## config.mk

```make
export PLATFORM = ihp-sg13g2
export DESIGN_NAME = ext_trigger_generator_mc
export DESIGN_NICKNAME = d
export VERILOG_FILES = /design/src/rtl/ext_trigger_generator_mc.sv
export SDC_FILE = /design/constraint.sdc
export NUM_CORES = 1
export LEC_CHECK = 0
export ABC_AREA = 1
export BUFFER_PORTS_ARGS = -buffer_cell sg13g2_buf_2
export CORE_MARGIN = 20
export CORE_UTILIZATION = 30
export CTS_CLUSTER_DIAMETER = 80
export DETAILED_ROUTE_END_ITERATION = 10
export SYNTH_ARGS = -nofsm -noshare
export SYNTH_HDL_FRONTEND = slang
export SYNTH_SLANG_ARGS = --single-unit
```

## constraint.sdc

```tcl
create_clock -name clk_i -period 2.1 [get_ports clk_i]
set_clock_uncertainty 0.2 [all_clocks]
set_input_delay 0.105 -clock clk_i [delete_from_list [all_inputs] [get_ports clk_i]]
set_output_delay 0.105 -clock clk_i [all_outputs]
set_load 0.01 [all_outputs]
```

## src/rtl/ext_trigger_generator_mc.sv

```systemverilog
// Multi-channel external trigger generator: sync + edge detect, one-cycle fire, micro_ce-timed holdoff.
// Optional build macro EXT_TRIG_RETRIGGER_EN: edges during HOLD restart the holdoff count.
module ext_trigger_generator_mc #(
    parameter int unsigned NCH          = 4,
    parameter int unsigned HOLDOFF_BITS = 8,
    parameter int unsigned SYNC_STAGES  = 2
) (
    input  logic                    clk_i,
    input  logic                    rst_n_i,
    input  logic                    micro_ce_i,
    input  logic [NCH-1:0]          trig_i,
    input  logic [NCH-1:0]          enable_i,
    input  logic [HOLDOFF_BITS-1:0] holdoff_i,
    output logic [NCH-1:0]          trig_o,
    output logic                    trig_any_o,
    output logic [NCH-1:0]          busy_o,
    output logic [NCH-1:0]          reject_o
);

    typedef enum logic [1:0] {
        ST_IDLE = 2'd0,
        ST_FIRE = 2'd1,
        ST_HOLD = 2'd2
    } state_e;

    localparam logic [HOLDOFF_BITS-1:0] CNT_ONE = HOLDOFF_BITS'(1);

    logic [NCH-1:0]          sync_q [SYNC_STAGES];
    logic [NCH-1:0]          sync_d [SYNC_STAGES];
    logic [NCH-1:0]          hist_q, hist_d;
    logic [NCH-1:0]          edge_q, edge_d;
    logic [NCH-1:0]          flag;
    logic [NCH-1:0]          retrig;
    logic [NCH-1:0]          busy;
    state_e                  state_q [NCH];
    state_e                  state_d [NCH];
    logic [HOLDOFF_BITS-1:0] cnt_q [NCH];
    logic [HOLDOFF_BITS-1:0] cnt_d [NCH];
    logic [NCH-1:0]          trig_q, trig_d;
    logic                    trig_any_q, trig_any_d;

    // Detected edges are registered once more so trig_o lands SYNC_STAGES+1 edges after first sample.
    always_comb begin
        sync_d[0] = trig_i;
        for (int unsigned s = 1; s < SYNC_STAGES; s++) begin
            sync_d[s] = sync_q[s-1];
        end
        hist_d = sync_q[SYNC_STAGES-1];
        flag   = sync_q[SYNC_STAGES-1] & ~hist_q;
        edge_d = flag;
    end

    always_comb begin
`ifdef EXT_TRIG_RETRIGGER_EN
        retrig = edge_q & enable_i;
`else
        retrig = '0;
`endif
    end

    always_comb begin
        for (int unsigned c = 0; c < NCH; c++) begin
            state_d[c] = state_q[c];
            cnt_d[c]   = cnt_q[c];
            busy[c]    = (state_q[c] != ST_IDLE);
            case (state_q[c])
                ST_IDLE: begin
                    if (edge_q[c] && enable_i[c]) begin
                        state_d[c] = ST_FIRE;
                    end
                end
                ST_FIRE: begin
                    cnt_d[c]   = holdoff_i;
                    state_d[c] = (holdoff_i == '0) ? ST_IDLE : ST_HOLD;
                end
                ST_HOLD: begin
                    // A reload wins over a coincident tick so the dead time restarts in full.
                    if (retrig[c]) begin
                        cnt_d[c] = holdoff_i;
                        if (holdoff_i == '0) begin
                            state_d[c] = ST_IDLE;
                        end
                    end else if (micro_ce_i && (cnt_q[c] != '0)) begin
                        cnt_d[c] = cnt_q[c] - CNT_ONE;
                        if (cnt_q[c] == CNT_ONE) begin
                            state_d[c] = ST_IDLE;
                        end
                    end
                end
                default: state_d[c] = ST_IDLE;
            endcase
            trig_d[c] = (state_d[c] == ST_FIRE);
        end
        trig_any_d = |trig_d;
    end

    always_ff @(posedge clk_i) begin
        if (!rst_n_i) begin
            for (int unsigned s = 0; s < SYNC_STAGES; s++) begin
                sync_q[s] <= '0;
            end
            hist_q     <= '0;
            edge_q     <= '0;
            for (int unsigned c = 0; c < NCH; c++) begin
                state_q[c] <= ST_IDLE;
                cnt_q[c]   <= '0;
            end
            trig_q     <= '0;
            trig_any_q <= 1'b0;
        end else begin
            for (int unsigned s = 0; s < SYNC_STAGES; s++) begin
                sync_q[s] <= sync_d[s];
            end
            hist_q     <= hist_d;
            edge_q     <= edge_d;
            for (int unsigned c = 0; c < NCH; c++) begin
                state_q[c] <= state_d[c];
                cnt_q[c]   <= cnt_d[c];
            end
            trig_q     <= trig_d;
            trig_any_q <= trig_any_d;
        end
    end

    assign trig_o     = trig_q;
    assign trig_any_o = trig_any_q;
    assign busy_o     = busy;
    assign reject_o   = edge_q & busy;

endmodule

```

==> impl_results.md, run 1 <==
* Reg2Reg Depth at 7
* Max-cap viol count at 0
* Seq/Total Area, Yosys at 46.1%
* Yosys top cell by area: dfrbpq_1
* Worst setup SP type: register
* Min Tclk post-route at 1.61 ns
* Unrepaired setup endpoints after global routing: no
* Reg2reg start: cnt_q[3][0]$_SDFFE_PN0P_
* Grt total ovfl at 0
* Max-fanout violation count at 1
* HPWL Detailed at 9050 um
* Initial antenna violation count at 0
* Die area at 33200 um2
* Core area at 19300 um2
* Via density at 5.27
* Worst-Margin Slew at 0.246 ns
* Ant. Diodes at 0
* #FFs+latches synth at 57
* Fraction of layout cells with a size suffix above 1 at 12.7%
* Most Used Layer, Global Route: Metal2
* CTS tree: built
* Final setup vio count at 0
* Slew headroom at 90.2%
* Post-Place Cell Area at 6740 um2
* Worst-path cell chain: nor3_2, nand4_1, nand3_1, buf_1, nand2_2, nand2_1, nor2b_2
* Max Root-Sink Buffers at 2
* Critical Path Max Stage Delay at 0.22 ns
* Via count of the first global-routing pass at 3040
* Final Cycle Share at 76.4%
* HP Class: in2reg
* Largest net degree at the start of global routing at 17
* CP Max Fanout at 7
* Metal3 usage at 7.76%
* # DRC at 0
* Metal4 Track Usage GR at 0%
* Register clock-pin slew on the reported worst setup and hold paths at 0.03 ns
* Critical path class: reg2reg
* Endpoints failing hold at 0
* Cell Pwr Density at 409 nW/um2
* Metal2 Resource Use GR at 12.6%
* HP Start: holdoff_i[2]
* Warning count from the yosys run at 1
* Top cells by area, synth: dfrbpq_1, nand2_1, nor2_1
* Setup crit end kind: register
* Post-CTS setup buffer count at 0
* Total Routing Usage GR at 4.95%
* Status: finished, violations left
* 1st-iter DRT viols at 191
* Cells after synthesis at 455
* H-tree levels at 4
* Synthesized area at 6060 um2
* Arrival @ worst endpoint at 1.57 ns
* Ports at 32
* Max VDD drop at 0.00835 V
* Hold path depth at 5
* Number of port buffers at 31
* Flop-to-flop setup slack at 0.49 ns
* Top-area cell type share of the netlist area at 46.1%
* Clk Latency, worst-skew pair at 0.29 ns
* Post-route design area at 7890 um2
* Initial core utilization at 31.5%
* Pins Over Slew Limit at 0
* Lkg Pwr at 754 nW
* Gpl congestion at 0.497
* Reg2reg end: cnt_q[3][4]$_SDFFE_PN0P_
* WL per Instance at 20.0 um
* F_max at 623 MHz
* Failing checks: fanout limit
* Yosys cell types at 27
* Via total after detailed routing at 3105
* Fill cell instance count of the final layout at 1230
* Area delta synth->final at 30.2%
* First-pass GRT wire length at 18700 um
* Worst Hold End: cnt_q[0][2]$_SDFFE_PN0P_
* WL final at 11800 um
* Post-Syn Area per Cell at 13.3 um2
* Total Neg Setup Slack at 0 ns
* CTS buffer count at 17
* Die Y at 182 um
* # clock sinks at 57
* # rows at 36
* # Taps at 0
* Required @ worst endpoint at 2.07 ns
* Die Span X at 182 um
* Nets at 603
* Slowest-stage cell, CP: nor3_2
* Antenna Nets Post-Route at 0
* Root buf cell: buf_8
* Initial DRT Pass Iterations at 4
placed cells by master (no fill, tap or decap):
cell	netlist	final
buf_16	0	16
o21ai_1	17	17
nor4_1	1	1
a22oi_1	3	3
xnor2_1	11	11
inv_2	3	3
nand2b_2	1	1
buf_2	3	31
dfrbpq_1	57	57
tiehi	1	57
nand2b_1	6	6
nand2_2	6	6
and2_1	5	5
nor2_1	61	61
nand2_1	94	94
nor2b_2	7	7
inv_1	56	63
nor2b_1	10	10
nand3_1	30	30
nor2_2	8	8
inv_4	1	1
nand3b_1	4	4
a21oi_1	38	38
nand4_1	10	10
nor3_1	8	8
dlygate4sd3_1	0	22
buf_8	0	1
buf_1	12	17
nor3_2	1	1
cells by family (layout without fill, tap and decap cells):
kind of cell	after synthesis	count (layout)	synth area share, %
compound gates	58	58	8.77
xor+xnor	11	11	2.63
buf+inv	76	154	7.69
flops	57	57	46.1
other cells	1	57	0.120
simple gates	252	252	34.7
flip-flops by register name, summed over array words and instances, names as in the netlist:
register and flops:
state_q 5, hist_q 4, trig_any_o 1, sync_q 8, edge_q 4, cnt_q 32
trig_o 3
layer usage:
| layer | wire, um | share of wire, % |
|---|---|---|
| Metal5 | 0 | 0 |
| Metal4 | 476 | 4.0 |
| Metal3 | 5140 | 44 |
| Metal2 | 6190 | 52 |
worst max-delay path, delay by kind of cell (launching register included):
family,cells,cell delay [ns]
buf+inv,1,0.18
flops,1,0.21
simple gates,6,0.88
cell usage after synthesis (all sizes together):
cell	number
a21oi	38
a22oi	3
and2	5
buf	16
dfrbpq	57
inv	60
nand2	100
nand2b	7
nand3	30
nand3b	4
nand4	10
nor2	69
nor2b	17
nor3	9
nor4	1
o21ai	17
tiehi	1
xnor2	11
how the worst max path moves through the flow:
stage                                         from                        to  slack, ns  cells past startpoint
after floorplan           cnt_q[3][0]$_SDFFE_PN0P_  cnt_q[3][0]$_SDFFE_PN0P_       0.83                      7
after global placement    cnt_q[3][0]$_SDFFE_PN0P_  cnt_q[3][7]$_SDFFE_PN0P_       0.60                      8
after detailed placement  cnt_q[3][0]$_SDFFE_PN0P_  cnt_q[3][0]$_SDFFE_PN0P_       0.54                      7
after CTS                 cnt_q[3][0]$_SDFFE_PN0P_  cnt_q[3][0]$_SDFFE_PN0P_       0.53                      7
after global routing      cnt_q[3][0]$_SDFFE_PN0P_  cnt_q[3][2]$_SDFFE_PN0P_       0.40                      7
final                     cnt_q[3][0]$_SDFFE_PN0P_  cnt_q[3][4]$_SDFFE_PN0P_       0.49                      7
layout make-up:
class	instances	area, um2	share of cell area (%)
Clock buffer	17	749	9.50
Clock inverter	7	38.1	0.483
Inverter	60	337	4.28
Multi-Input combinational cell	321	2790	35.4
Sequential cell	57	2790	35.4
Tie cell	57	414	5.24
Timing Repair Buffer	70	764	9.68
power breakdown:
part	internal, mW	switching (mW)
clock network	1.15	0.418
logic	0.0708	0.0889
registers	1.50	0.00737
per-stage QoR:
stage               total power, mW  std cells  hold slack, ns  util (%)  setup WS [ns]
global route                   3.32        589          0.0274      40.9          0.401
detailed placement             1.65        543          0.0241      35.0          0.545
CTS                            3.26        589         0.00810      40.9          0.531
floorplan                      1.61        511         -0.0119         -          0.835
finish                         3.23        589          0.0121      40.9          0.495
global placement               1.65        543          0.0225      35.0          0.601
timing repair:
item / CTS / global route
hold buffers: 22 / 0
resized for setup: 0 / 0
endpoints found under the hold margin: 34 / 0
No activity file was read; power rests on OpenSTA's default activity.
==> run 2, diff against run 1 <==
- clock period: 2.1 -> 1.6 ns (I/O delays scaled with it)
==> impl_results.md, run 2 (same netlist as run 1, synthesis figures left out) <==
* Status: finished, violations left
* Failing checks: fanout limit
* Via density at 5.11 (-3.0%)
* Endpoints failing hold at 0 (unchanged)
* Pins Over Slew Limit at 0 (unchanged)
* H-tree levels at 4 (unchanged)
* Largest regs: cnt_q x32, sync_q x8, state_q x5
* # clock sinks at 57 (unchanged)
* Post-route design area at 8020 um2 (+1.6%)
* Worst setup SP type: register
* Util after Layout at 41.6% (+0.66 points)
* Reg2reg start: cnt_q[2][4]$_SDFFE_PN0P_
* Max-cap viol count at 0 (unchanged)
* Die Span X at 182 um (unchanged)
* Worst-path cell chain: nor2_1, nor2b_2, buf_2, nand2b_1, nand2_1, nand2_1, nand2_1, nand2_1, nand2_1, nor2_1, dlygate4sd3_1
* Die area at 33200 um2 (unchanged)
* Root buf cell: buf_8
* Min Tclk post-route at 1.58 ns (-0.0253 ns)
* HP Start: hist_q[3]$_SDFF_PN0_
* Max VDD drop at 0.00730 V (-13%)
* Setup crit end kind: register
* # DRC at 0 (unchanged)
* Total Routing Usage GR at 5.01% (+0.068 points)
* Die Y at 182 um (unchanged)
* Nets at 618 (+2.5%)
* Required @ worst endpoint at 1.58 ns (-0.49 ns)
* CP Max Fanout at 4 (-3)
* HPWL Detailed at 8960 um (-1.0%)
* Reg2reg end: cnt_q[2][7]$_SDFFE_PN0P_
* Gpl congestion at 0.497 (about the same)
* # Taps at 0 (unchanged)
* Total Neg Setup Slack at 0 ns (unchanged)
* Area delta synth->final at 32.3%
* Clk Latency, worst-skew pair at 0.30 ns (about the same)
* Number of port buffers at 31 (unchanged)
* F_max at 633 MHz (+1.6%)
* Worst Hold End: edge_q[3]$_SDFF_PN0_
* Grt total ovfl at 0 (unchanged)
* Hold WS at 0.0304 ns (+0.0183 ns)
* WL final at 11800 um (+0.22%)
* Antenna Nets Post-Route at 0 (unchanged)
* Ant. Diodes at 0 (unchanged)
* Reg2Reg Depth at 11 (+4)
* Number of flip-flops under the largest register name at 32 (unchanged)
* Initial antenna violation count at 0 (unchanged)
* Slowest-stage cell, CP: dlygate4sd3_1
* Slew headroom at 90.2% (about the same)
* Commonest cells after routing, fill and taps aside: nand2_1, inv_1, nor2_1
* Hold path depth at 1 (-4)
* Cell repeated most along the worst path: nand2_1
* Final setup vio count at 0 (unchanged)
* Top reg by flops: cnt_q
* 1st-iter DRT viols at 140 (-27%)
* CTS buffer count at 17 (unchanged)
* Lkg Pwr at 742 nW (-1.6%)
* Core area at 19300 um2 (unchanged)
* Critical Path Max Stage Delay at 0.38 ns (+0.16 ns)
* Max-fanout violation count at 1 (unchanged)
* Largest net degree at the start of global routing at 17 (unchanged)
* HP Class: reg2reg
* Ports at 32 (unchanged)
* Critical path class: reg2reg
* Max Root-Sink Buffers at 2 (unchanged)
* Fill cell instance count of the final layout at 1246 (+1.3%)
* Via total after detailed routing at 3088 (-0.55%)
* CTS tree: built
* # rows at 36 (unchanged)
* Register clock-pin slew on the reported worst setup and hold paths at 0.03 ns (about the same)
* Initial DRT Pass Iterations at 4 (unchanged)
* Post-Place Cell Area at 6820 um2 (+1.1%)
* Via count of the first global-routing pass at 3092 (+1.7%)
* First-pass GRT wire length at 18800 um (+0.54%)
* Most common cell after layout, fill and taps aside: nand2_1
* Final Cycle Share at 98.8% (+22 points)
* Cell Pwr Density at 531 nW/um2 (+30%)
* Arrival @ worst endpoint at 1.56 ns (about the same)
* Fraction of layout cells with a size suffix above 1 at 13.2% (+0.51 points)
* Worst-Margin Slew at 0.246 ns (-0.000255 ns)
* WL per Instance at 19.6 um (-2.3%)
* Flop-to-flop setup slack at 0.02 ns (-0.47 ns)
* Initial core utilization at 31.5% (unchanged)
[run 2: changes by cell type in the layout (fill, tap and decap cells not counted), sizes merged]
cell / before / now
buf: 65 / 79
dlygate4sd3: 22 / 23
[run 2: worst max-delay path by stage]
stage               cells after the start                     start  slack [ns]                       end
CTS                                    10  cnt_q[2][1]$_SDFFE_PN0P_        0.02  cnt_q[2][7]$_SDFFE_PN0P_
global placement                        7  cnt_q[3][5]$_SDFFE_PN0P_        0.28  cnt_q[3][1]$_SDFFE_PN0P_
global route                           12  cnt_q[2][3]$_SDFFE_PN0P_       -0.05  cnt_q[2][7]$_SDFFE_PN0P_
finish                                 11  cnt_q[2][4]$_SDFFE_PN0P_        0.02  cnt_q[2][7]$_SDFFE_PN0P_
detailed placement                      7  cnt_q[3][0]$_SDFFE_PN0P_        0.24  cnt_q[3][3]$_SDFFE_PN0P_
floorplan                               7  cnt_q[3][0]$_SDFFE_PN0P_        0.33  cnt_q[3][0]$_SDFFE_PN0P_
[run 2: routing by layer]
layer / GRT usage (%) / vias to the layer above / routed length [um]
Metal1: - / 1718 / -
Metal2: 12.5 / 1314 / 6370
Metal5: 0 / - / 28
Metal4: 0 / 2 / 295
Metal3: 8.07 / 54 / 5130
[run 2: through the flow]
stage	setup WS (ns)	power [mW]	std cells
after floorplan	0.335	2.11	511
after global placement	0.281	2.17	553
after detailed placement	0.237	2.17	553
after CTS	0.0171	4.29	600
after global routing	-0.0483	4.38	604
final	0.0199	4.25	604
[run 2: repair_timing]
action,CTS,global route
setup endpoints to repair,0,1
hold endpoints to repair,39,0
setup buffers,0,4
hold buffers,23,0
resized for setup,0,3
[run 2: power by group]
part	total, mW	switching (mW)	internal, mW
combinational	0.213	0.118	0.0949
clock	2.07	0.558	1.51
sequential	1.97	0.00972	1.96
[run 2: final cells by class]
class | instances | area, um2 | share of cell area [%]
repair buffers | 85 | 885 | 11.0
tie cells | 57 | 414 | 5.16
clock buffers | 17 | 749 | 9.35
clock inverters | 7 | 38.1 | 0.475
multi-input cells | 321 | 2790 | 34.9
flip-flops and latches | 57 | 2800 | 34.9
inverters | 60 | 339 | 4.23
[run 2: worst max-delay path: cells and delay by family, from the launching register on]
family	cells	cell delay (ns)
buffers and inverters	2	0.48
and+or+nand+nor	9	0.57
DFF	1	0.21
==> run 3, diff against run 2 <==
- CORE_UTILIZATION: 30 -> 54
- GPL_TIMING_DRIVEN: default -> 0
- PLACE_DENSITY: default -> 0.75
==> impl_results.md, run 3 (same netlist as run 1, synthesis figures left out) <==
* Status: finished, violations left
* Failing checks: fanout limit
* Power Total at 3.37 mW (-21%)
* HPWL Detailed at 8970 um (about the same)
* Die area at 21300 um2 (-36%)
* Slew headroom at 90.5% (+0.33 points)
* Area delta synth->final at 26.3%
* Required @ worst endpoint at 1.60 ns (+0.02 ns)
* Max-fanout violation count at 1 (unchanged)
* Via total after detailed routing at 3199 (+3.6%)
* Unrepaired setup endpoints after global routing: no
* Ant. Diodes at 0 (unchanged)
* Setup crit start: cnt_q[1][0]$_SDFFE_PN0P_
* HP Class: reg2reg
* Fill cell instance count of the final layout at 533 (-57%)
* Worst-Margin Slew at 0.237 ns (-0.00826 ns)
* Antenna Nets Post-Route at 0 (unchanged)
* Largest regs: cnt_q x32, sync_q x8, state_q x5
* 1st-iter DRT viols at 269 (+92%)
* WL final at 11900 um (+0.72%)
* Reg2Reg Depth at 11 (unchanged)
* Setup crit end kind: register
* Via count of the first global-routing pass at 3092 (unchanged)
* Largest net degree at the start of global routing at 17 (unchanged)
* Total Routing Usage GR at 7.91% (+2.9 points)
* Final Cycle Share at 92.5% (-6.2 points)
* # DRC at 0 (unchanged)
* Gpl congestion at 0.494 (-0.68%)
* CTS buffer count at 17 (unchanged)
* Most common cell after layout, fill and taps aside: nand2_1
* Max VDD drop at 0.00935 V (+28%)
* Root buf cell: buf_4
* Number of port buffers at 30 (-3.2%)
* Grt total ovfl at 0 (unchanged)
* Fraction of layout cells with a size suffix above 1 at 13.9% (+0.62 points)
* Core area at 10800 um2 (-44%)
* Min Tclk post-route at 1.48 ns (-0.0999 ns)
* Max Root-Sink Buffers at 2 (unchanged)
* Max-cap viol count at 0 (unchanged)
* WL per Instance at 19.7 um (+0.39%)
* CP Max Fanout at 8 (+4)
* Lkg Pwr at 240 nW (-68%)
* Top reg by flops: cnt_q
* # rows at 27 (-25%)
* Reg2reg start: cnt_q[1][0]$_SDFFE_PN0P_
* Critical path class: reg2reg
* Initial DRT Pass Iterations at 4 (unchanged)
* H-tree levels at 4 (unchanged)
* Commonest cells after routing, fill and taps aside: nand2_1, inv_1, nor2_1
* Ports at 32 (unchanged)
* Via density at 5.28 (+3.3%)
* Initial antenna violation count at 0 (unchanged)
* Setup crit end: cnt_q[1][3]$_SDFFE_PN0P_
* Clk Latency, worst-skew pair at 0.33 ns (+0.03 ns)
* CTS tree: built
* First-pass GRT wire length at 19000 um (+1.1%)
* Worst setup SP type: register
* Die Y at 146 um (-20%)
* # Taps at 0 (unchanged)
* Reg2reg end: cnt_q[1][3]$_SDFFE_PN0P_
* Initial core utilization at 56.2% (+25 points)
* Post-route design area at 7650 um2 (-4.5%)
* Arrival @ worst endpoint at 1.48 ns (-0.08 ns)
* Die Span X at 146 um (-20%)
* Number of flip-flops under the largest register name at 32 (unchanged)
* Register clock-pin slew on the reported worst setup and hold paths at 0.03 ns (about the same)
* Cell Pwr Density at 441 nW/um2 (-17%)
* Flop-to-flop setup slack at 0.12 ns (+0.10 ns)
* Final setup vio count at 0 (unchanged)
* Post-Place Cell Area at 6850 um2 (+0.45%)
* Endpoints failing hold at 0 (unchanged)
* F_max at 676 MHz (+6.7%)
* Pins Over Slew Limit at 0 (unchanged)
* Nets at 620 (+0.32%)
* # clock sinks at 57 (unchanged)
## run 3: layer usage
layer   vias to the layer above  track usage, %  part of all wire, %  wire length (um)
Metal5                        -               0                    0                 0
Metal3                       99            11.5                   40              4770
Metal4                        0           0.281                  5.9               705
Metal1                     1734               -                    -                 -
Metal2                     1366            21.1                   54              6440
## run 3: area by class of cell
class / count / area (um2) / area share, %
plain buffers: 16 / 129 / 1.68
flip-flops and latches: 57 / 2790 / 36.5
repair buffers: 71 / 755 / 9.86
clock inverters: 7 / 38.1 / 0.498
multi-input cells: 321 / 2790 / 36.5
inverters: 60 / 337 / 4.41
clock buffers: 17 / 392 / 5.12
tie cells: 57 / 414 / 5.41
## run 3: critical path: stages, from the launching register on
cell and delay, ns:
dfrbpq_1 0.22, nor2_2 0.12, nand3_1 0.19, nor2_1 0.10, nor2_1 0.06, nand2_2 0.05
buf_2 0.13, nand2_2 0.06, buf_4 0.10, nand2_1 0.04, nand2_1 0.04, nor2_1 0.05
## run 3: per-stage QoR
| step | TNS, ns | setup slack, ns | utilization [%] | cells | hold slack, ns |
|---|---|---|---|---|---|
| 3_5_place_dp | -0.333 | -0.0523 | 63.5 | 556 | 0.0257 |
| 4_1_cts | 0 | 0.0267 | 70.3 | 599 | 0.0343 |
| 6_report | 0 | 0.120 | 71.0 | 606 | 0.0296 |
| 3_3_place_gp | 0 | 0.153 | 62.5 | 541 | 0.0215 |
| 2_1_floorplan | 0 | 0.335 | - | 511 | -0.0369 |
| 5_1_grt | 0 | 0.0168 | 71.0 | 606 | 0.0435 |
## run 3: where the power goes
group	internal (mW)	total, mW	switching [mW]
Sequential	1.96	1.97	0.00950
Clock	0.764	1.19	0.422
Combinational	0.0925	0.213	0.120
Total	2.82	3.37	0.552
## run 3: what timing repair did
item	4_1_cts	5_1_grt
setup buffers	1	7
gates cloned	0	0
endpoints found under the setup margin	8	19
hold buffers	18	0
pin swaps	1	3
endpoints found under the hold margin	47	0
resized for setup	0	4
## run 3: worst min-delay path by stage
| stage | startpoint | endpoint | depth (start not counted) |
|---|---|---|---|
| CTS | hist_q[3]$_SDFF_PN0_ | edge_q[3]$_SDFF_PN0_ | 1 |
| floorplan | trig_i[0] | sync_q[0][0]$_SDFF_PN0_ | 2 |
| detailed placement | hist_q[0]$_SDFF_PN0_ | edge_q[0]$_SDFF_PN0_ | 1 |
| global placement | hist_q[0]$_SDFF_PN0_ | edge_q[0]$_SDFF_PN0_ | 1 |
| finish | hist_q[3]$_SDFF_PN0_ | edge_q[3]$_SDFF_PN0_ | 1 |
| global route | hist_q[3]$_SDFF_PN0_ | edge_q[3]$_SDFF_PN0_ | 1 |
